### config.mk
export PLATFORM = ihp-sg13g2
export DESIGN_NAME = obi_fetch_prefetch_buffer
export DESIGN_NICKNAME = d
export VERILOG_FILES = /design/src/rtl/obi_fetch_prefetch_buffer.sv
export SDC_FILE = /design/constraint.sdc
export NUM_CORES = 1
export LEC_CHECK = 0
export BUFFER_PORTS_ARGS = -buffer_cell sg13g2_buf_2
export CORE_MARGIN = 35
export CORE_UTILIZATION = 45
export CTS_CLUSTER_DIAMETER = 40
export DETAILED_ROUTE_END_ITERATION = 16
export PLACE_DENSITY = 0.68
export SKIP_CTS_REPAIR_TIMING = 1
export SYNTH_ARGS = -nofsm -noshare
export SYNTH_HDL_FRONTEND = slang
export SYNTH_SLANG_ARGS = --single-unit
### constraint.sdc
create_clock -name clk_i -period 3.57 [get_ports clk_i]
set_input_delay 0.357 -clock clk_i [delete_from_list [all_inputs] [get_ports clk_i]]
set_output_delay 0.357 -clock clk_i [all_outputs]
set_load 0.02 [all_outputs]
### src/rtl/obi_fetch_prefetch_buffer.sv
// Sequential OBI instruction prefetcher with a small response FIFO.
// A branch flushes buffered words and discards responses still in flight.
module obi_fetch_prefetch_buffer #(
  parameter int unsigned AddrWidth      = 32,
  parameter int unsigned DataWidth      = 32,
  parameter int unsigned FifoDepth      = 4,
  parameter int unsigned MaxOutstanding = 2
) (
  input  logic                 clk_i,
  input  logic                 rst_i,
  input  logic                 branch_i,
  input  logic [AddrWidth-1:0] branch_addr_i,
  output logic                 fetch_valid_o,
  input  logic                 fetch_ready_i,
  output logic [DataWidth-1:0] fetch_rdata_o,
  output logic [AddrWidth-1:0] fetch_addr_o,
  output logic                 fetch_err_o,
  output logic                 obi_req_o,
  output logic [AddrWidth-1:0] obi_addr_o,
  input  logic                 obi_gnt_i,
  input  logic                 obi_rvalid_i,
  input  logic [DataWidth-1:0] obi_rdata_i,
  input  logic                 obi_err_i,
  output logic                 busy_o
);
  localparam int unsigned CntW = $clog2(FifoDepth + 1);
  localparam int unsigned PtrW = $clog2(FifoDepth);
  localparam logic [AddrWidth-1:0] StepA = AddrWidth'(DataWidth / 8);
  localparam logic [AddrWidth-1:0] AlignMask = ~(StepA - AddrWidth'(1));
  localparam logic [CntW:0] DepthW = (CntW + 1)'(FifoDepth);
  localparam logic [CntW-1:0] DepthC = CntW'(FifoDepth);
  localparam logic [CntW-1:0] MaxOutC = CntW'(MaxOutstanding);
  localparam logic [PtrW-1:0] LastPtr = PtrW'(FifoDepth - 1);

  typedef enum logic [1:0] {IDLE, RUN, HOLD} state_e;

  state_e                 state_q;
  logic [AddrWidth-1:0]   next_addr_q, tgt_q, rsp_addr_q;
  logic [CntW-1:0]        out_q, disc_q, count_q;
  logic [PtrW-1:0]        wr_q, rd_q;
  logic [DataWidth-1:0]   data_mem [FifoDepth];
  logic [AddrWidth-1:0]   addr_mem [FifoDepth];
  logic [FifoDepth-1:0]   err_mem;

  logic [CntW:0]          inflight;
  logic [CntW-1:0]        out_nxt;
  logic [AddrWidth-1:0]   target;
  logic                   credit, req_gnt, drop, push, pop;

  function automatic logic [PtrW-1:0] ptr_inc(input logic [PtrW-1:0] p);
    return (p == LastPtr) ? '0 : p + PtrW'(1);
  endfunction

  assign target   = branch_addr_i & AlignMask;
  assign inflight = {1'b0, out_q} + {1'b0, count_q};
  assign credit   = (inflight < DepthW) && (out_q < MaxOutC);
  // HOLD keeps the ungranted old request on the bus until its grant
  assign obi_req_o  = (state_q == HOLD) || ((state_q == RUN) && credit);
  assign obi_addr_o = next_addr_q;
  assign req_gnt    = obi_req_o & obi_gnt_i;
  assign drop       = obi_rvalid_i & (disc_q != '0);
  assign push       = obi_rvalid_i & (disc_q == '0) & ~branch_i;
  assign pop        = fetch_valid_o & fetch_ready_i;
  assign out_nxt    = out_q + CntW'(req_gnt) - CntW'(obi_rvalid_i);

  assign fetch_valid_o = (count_q != '0);
  assign fetch_rdata_o = data_mem[rd_q];
  assign fetch_addr_o  = addr_mem[rd_q];
  assign fetch_err_o   = err_mem[rd_q];
  assign busy_o        = (out_q != '0) || (disc_q != '0) || (state_q == HOLD);

  always_ff @(posedge clk_i) begin
    if (rst_i) begin
      state_q     <= IDLE;
      next_addr_q <= '0;
      tgt_q       <= '0;
      rsp_addr_q  <= '0;
      out_q       <= '0;
      disc_q      <= '0;
      count_q     <= '0;
      wr_q        <= '0;
      rd_q        <= '0;
      err_mem     <= '0;
      for (int i = 0; i < FifoDepth; i++) begin
        data_mem[i] <= '0;
        addr_mem[i] <= '0;
      end
    end else begin
      out_q <= out_nxt;
      if (req_gnt) next_addr_q <= next_addr_q + StepA;

      unique case (state_q)
        IDLE: if (branch_i) begin
          next_addr_q <= target;
          state_q     <= RUN;
        end
        RUN: if (branch_i) begin
          if (obi_req_o && !obi_gnt_i) begin
            tgt_q   <= target;
            state_q <= HOLD;
          end else begin
            next_addr_q <= target;
          end
        end
        HOLD: begin
          if (obi_gnt_i) begin
            next_addr_q <= branch_i ? target : tgt_q;
            state_q     <= RUN;
          end else if (branch_i) begin
            tgt_q <= target;
          end
        end
        default: state_q <= IDLE;
      endcase

      // Everything still outstanding after this cycle belongs to the old stream
      if (branch_i)                           disc_q <= out_nxt;
      else if (state_q == HOLD && obi_gnt_i)  disc_q <= disc_q + CntW'(1) - CntW'(drop);
      else if (drop)                          disc_q <= disc_q - CntW'(1);

      if (branch_i)  rsp_addr_q <= target;
      else if (push) rsp_addr_q <= rsp_addr_q + StepA;

      if (branch_i) begin
        count_q <= '0;
        wr_q    <= '0;
        rd_q    <= '0;
      end else begin
        if (push) begin
          data_mem[wr_q] <= obi_rdata_i;
          addr_mem[wr_q] <= rsp_addr_q;
          err_mem[wr_q]  <= obi_err_i;
          wr_q           <= ptr_inc(wr_q);
        end
        if (pop) rd_q <= ptr_inc(rd_q);
        count_q <= count_q + CntW'(push) - CntW'(pop);
      end
    end
  end

  always @(posedge clk_i) begin
    if (!rst_i) assert (!(push && count_q == DepthC));
  end
endmodule
# Yosys cells after proc, flatten, opt, wreduce, memory -nomap -nowiden
# Memories as Yosys holds them, arrays and structs flattened. A register that Yosys moved wholly into a read port is not among the register bits.
# Cells that the tools add are included.
# totals
mem_bits_rw	256
regBits	115
word_cells	112
in_bits	71
memories	2
romBits	0
latch_bits	0
output_inout_bits	100
# op_classes
addsub	12
n_div	0
order_cmp	5
n_reduce_logical	23
bitwise_logic	6
eq_ne	9
muxes	44
shifts	0
multipliers	0
# memory_table
memory	depth	width	read_ports	rd_ports_with_merged_regs	write_ports	line	rtl
addr_mem	4	32	1	1	4	42	logic [AddrWidth-1:0] addr_mem [FifoDepth];
data_mem	4	32	1	1	4	41	logic [DataWidth-1:0] data_mem [FifoDepth];
# ops
operator	count
$mux W32	13
$pmux W32 S3	1
$add A32 B3 Y32 const B	2
$pmux W32 S2	1
$reduce_or A32 Y1	2
$mux W2	12
$reduce_bool A3 Y1	4
$mux W1	10
$mux W3	3
$sub A3 B1 Y3	3
$ne A2 B2 Y1 const B	4
$reduce_and A4 Y1	2
$add A3 B1 Y3	2
$eq A2 B2 Y1 const B	3
$lt A2 B3 Y1 const B	2
$pmux W2 S3	1
$and A1 B1 Y1	5
$logic_and A1 B1 Y1	5
$add A2 B1 Y2 const B	2
$add A3 B3 Y4	1
$bwmux W4	1
$lt A4 B3 Y1 const B	1
$reduce_bool A2 Y1	2
$add A3 B1 Y3 const B	1
14 further kinds	16

# Longest topological paths before layout
# logic_depth
ltp_word	10
ltp_mapped	11
depth_no_buf	6

# Least setup slack after synthesis
# OpenSTA, ideal clock, no wires.
# synth_timing
path_type	input-to-reg
startpoint	in obi_gnt_i
endpoint	reg next_addr_q[18], in the netlist obi_addr_o[18]
stages	9
path_slack_ns	2.155
setup_time_ns	0.128
arrival_ns	1.287
required_ns	3.442
n_path_buf	3
cell_sequence	buf_8 and2_1 buf_2 nand4_1 a21oi_2 buf_8 nand4_1 xor2_1 o21ai_1
# synth_between
elab_chain_cells	5
elab_cells_between_ends	9
classes_between	6 x mux; 1 x bitwise; 2 x reduce/logical
# synth_rtl
element	line	rtl
start: declaration	20	input logic obi_gnt_i,
$and A1 B1 Y1 or $logic_not A1 Y1 (tied branches)	60, 98	
$mux W32 or $logic_and A1 B1 Y1 (tied branches)	90, 98	
$mux W32	98	if (obi_req_o && !obi_gnt_i) begin
$mux W32	97	RUN: if (branch_i) begin
$pmux W32 S3 (*)	92	unique case (state_q)
end signal: assignment	90	if (req_gnt) next_addr_q <= next_addr_q + StepA;
end signal: assignment	94	next_addr_q <= target;
end signal: assignment	102	next_addr_q <= target;
end: declaration	38	logic [AddrWidth-1:0] next_addr_q, tgt_q, rsp_addr_q;
# Mark *: on every way between the ends. The rest lies on a longest branch, timed or not.
# A chain may end at the register's enable or synchronous reset.

==> summary.md <==
| Metric | Value |
|---|---|
| Post-synth cell types | 40 |
| Clock-pin slew on the worst setup and hold paths | 0.02 ns |
| Critical path required time | 3.21 ns |
| Max Buffers Root-to-Sink | 3 |
| Placed Area | 0.0384 mm2 |
| Combinational Power Share | 0.049 |
| Mux contribution to synthesized area | 0.0724 |
| Drt wl/cell | 28.8 um |
| Post-Syn Area | 0.0352 mm2 |
| Worst Path Arrival | 1.90 ns |
| Ranking of synthesized cells by area | dfrbpq_1, a21oi_1, nand2_1 |
| DIE HEIGHT | 350 um |
| Hold/Removal Path Class | in -> reg |
| Worst slew margin | 0.757 |
| Fin Clk Skew | 0.0148 ns |
| Worst-Skew Late Latency | 0.32 ns |
| Core ar. | 0.0771 mm2 |
| Top cell type's share of synthesized area | 0.506 |
| Period utilisation layout | 0.631 |
| Nets | 2,738 |
| Ant. Diodes | 0 |
| Root buf cell | buf_16 |
| # DRC | 0 |
| Largest net degree at the start of global routing | 17 |
| Compound-Gate Fraction of Synth Area | 0.120 |
| CTS Sinks | 363 |
| Yosys warnings | 1 |
| Syn_area_per_cell | 17.1 um2 |
| Flop pwr share | 0.463 |
| Crit Path Class | reg -> out |
| Most frequent cells in the layout | dfrbpq_1, tiehi, nand2_1 |
| Largest family of logic cells by synthesized area | simple AND/OR/NAND/NOR gates |
| Post-route ant nets | 0 |
| Clk pwr share | 0.489 |
| Initial core utilization | 0.456 |
| Failing checks | max-fanout violations |
| Pleak | 2340 nW |
| CP max FO | 8 |
| Std cell rows | 73 |
| Antenna violations before repair | 0 |
| Simple-gate share of the synthesized area | 0.198 |
| Final hold violation count | 0 |
| Max-cap violations | 0 |
| Die span in x | 350 um |
| Vias in the first global route | 16,791 |
| DR pass1 iterations | 5 |
| Worst IR Drop VDD | 3310 uV |
| Initial DRC count | 853 |
| Crit path time final | 2.25 ns |
| Largest area contributor in the netlist | dfrbpq_1 |
| Synth Flop Type | dfrbpq_1 |
| Htree depth | 4 |
| Unrepaired setup endpoints after global routing | false |
| Overflow left after global routing | 0 |
| Vias | 16,127 |
| Switch Pwr | 0.00217 W |
| Worst Setup Start Kind | register |
| Final wirelength | 78.3 mm |
| Power Internal | 0.0102 W |
| Seq/Total Area, Yosys | 0.506 |
| GP Congestion | 0.521 |
| Fmax | 0.444 GHz |
| Well Taps | 0 |
| Area Overhead vs Synth | 23.8% |
| Port-buffer cells | 166 |
| Post-route cell area | 0.0435 mm2 |
| I/O pin total | 171 |
| Share of cells above drive strength 1 | 0.118 |
| CTS tree | built |
| Critical Path End Type | output pin |
| Post-DP HPWL | 60.5 mm |
| Setup-failing EPs final | 0 |
| Synth Register Bits | 363 |
| Status | complete, but fails checks |
| Aggregate global-route resource usage | 0.0824 |
| PD cells | 283 mW/mm2 |
| Setup TNS | 0 ns |
| Switch share | 0.176 |
| Die area | 0.122 mm2 |
| Max-fanout violation count | 1 |
| Global-route wire length before repair | 120 mm |
| Worst-Margin Slew | 0.609 ns |
| Vias per std cell | 5.93 |
| Mapped Cells | 2,061 |
| TritonCTS buffer count | 96 |
| Fin. max-slew vios | 0 |
| Xor-xnor portion of the synthesized cell area | 0.0244 |
==> critical path: stages (launching register included) <==
cell,delay (ns)
dfrbpq_1,0.28
buf_1,0.37
buf_1,0.46
mux4_1,0.34
buf_2,0.12
==> through the flow <==
| step | std cells | utilization | setup slack [ns] | hold WS, ns | total power, W |
|---|---|---|---|---|---|
| finish | 2721 | 0.565 | 1.32 | 0.231 | 0.0123 |
| detailed placement | 2569 | 0.498 | 1.16 | 0.269 | 0.00634 |
| floorplan | 2424 | - | 2.15 | 0.256 | 0.00618 |
| global route | 2721 | 0.565 | 1.05 | 0.177 | 0.0126 |
| CTS | 2721 | 0.565 | 1.25 | 0.170 | 0.0124 |
| global placement | 2569 | 0.498 | 1.20 | 0.265 | 0.00633 |
==> synthesized netlist by cell type (32+ instances only) <==
cell type / number
a21oi_1: 315
a22oi_1: 62
and2_1: 40
buf_1: 115
buf_2: 80
buf_4: 33
dfrbpq_1: 363
inv_1: 49
mux4_1: 63
nand2_1: 358
nand3_1: 224
nor2_1: 71
o21ai_1: 60
xnor2_1: 32
==> layer usage <==
layer	track usage	wire [um]
Metal2	0.201	40800
Metal4	0.00247	2390
Metal3	0.133	35100
Metal5	0	46
==> layout make-up <==
| class | instances | area, um2 |
|---|---|---|
| Clock inverter | 40 | 299 |
| Inverter | 50 | 274 |
| Clock buffer | 112 | 4800 |
| Sequential cell | 363 | 17800 |
| Timing Repair Buffer | 392 | 3150 |
| Multi-Input combinational cell | 1399 | 14600 |
| Tie cell | 365 | 2650 |
| Fill cell | 4179 | 33600 |
==> flip-flops by register name, summed over array words and instances (netlist names), 3 cells and up, named ones only <==
register / flops
tgt_q: 32
rsp_addr_q: 30
out_q: 3
err_mem: 4
obi_addr_o: 32
count_q: 3
data_mem: 128
addr_mem: 120
disc_q: 3
==> power groups by stage <==
| stage | logic (W) | registers [W] | clock network (W) |
|---|---|---|---|
| 6_report | 0.000604 | 0.00571 | 0.00603 |
| 5_1_grt | 0.000673 | 0.00571 | 0.00624 |
| 4_1_cts | 0.000598 | 0.00570 | 0.00605 |
| 3_5_place_dp | 0.000593 | 0.00574 | 0 |
| 3_3_place_gp | 0.000585 | 0.00574 | 0 |
| 2_1_floorplan | 0.000468 | 0.00571 | 0 |
==> final timing paths <==
| path | from | end | cells after the start | slack [ns] |
|---|---|---|---|---|
| worst max-delay path | register | fetch_rdata_o[13] | 4 | 1.32 |
| worst min-delay path | obi_rdata_i[17] | data_mem[1][17] | 3 | 0.23 |
| worst max register to register | disc_q[2] | data_mem[2][10] | 9 | 1.33 |
| worst min register to register | tgt_q[0] | tgt_q[0] | 1 | 0.27 |
==> logic make-up (layout without fill, tap and decap cells) <==
kind of cell / after synthesis / in the layout
flip-flops: 363 / 363
AO/OA/AOI/OAI: 447 / 447
AND/OR/NAND/NOR: 822 / 822
other: 2 / 365
XOR/XNOR: 59 / 59
buffers and inverters: 297 / 594
multiplexers: 71 / 71
(Power assumes the default switching activity.)
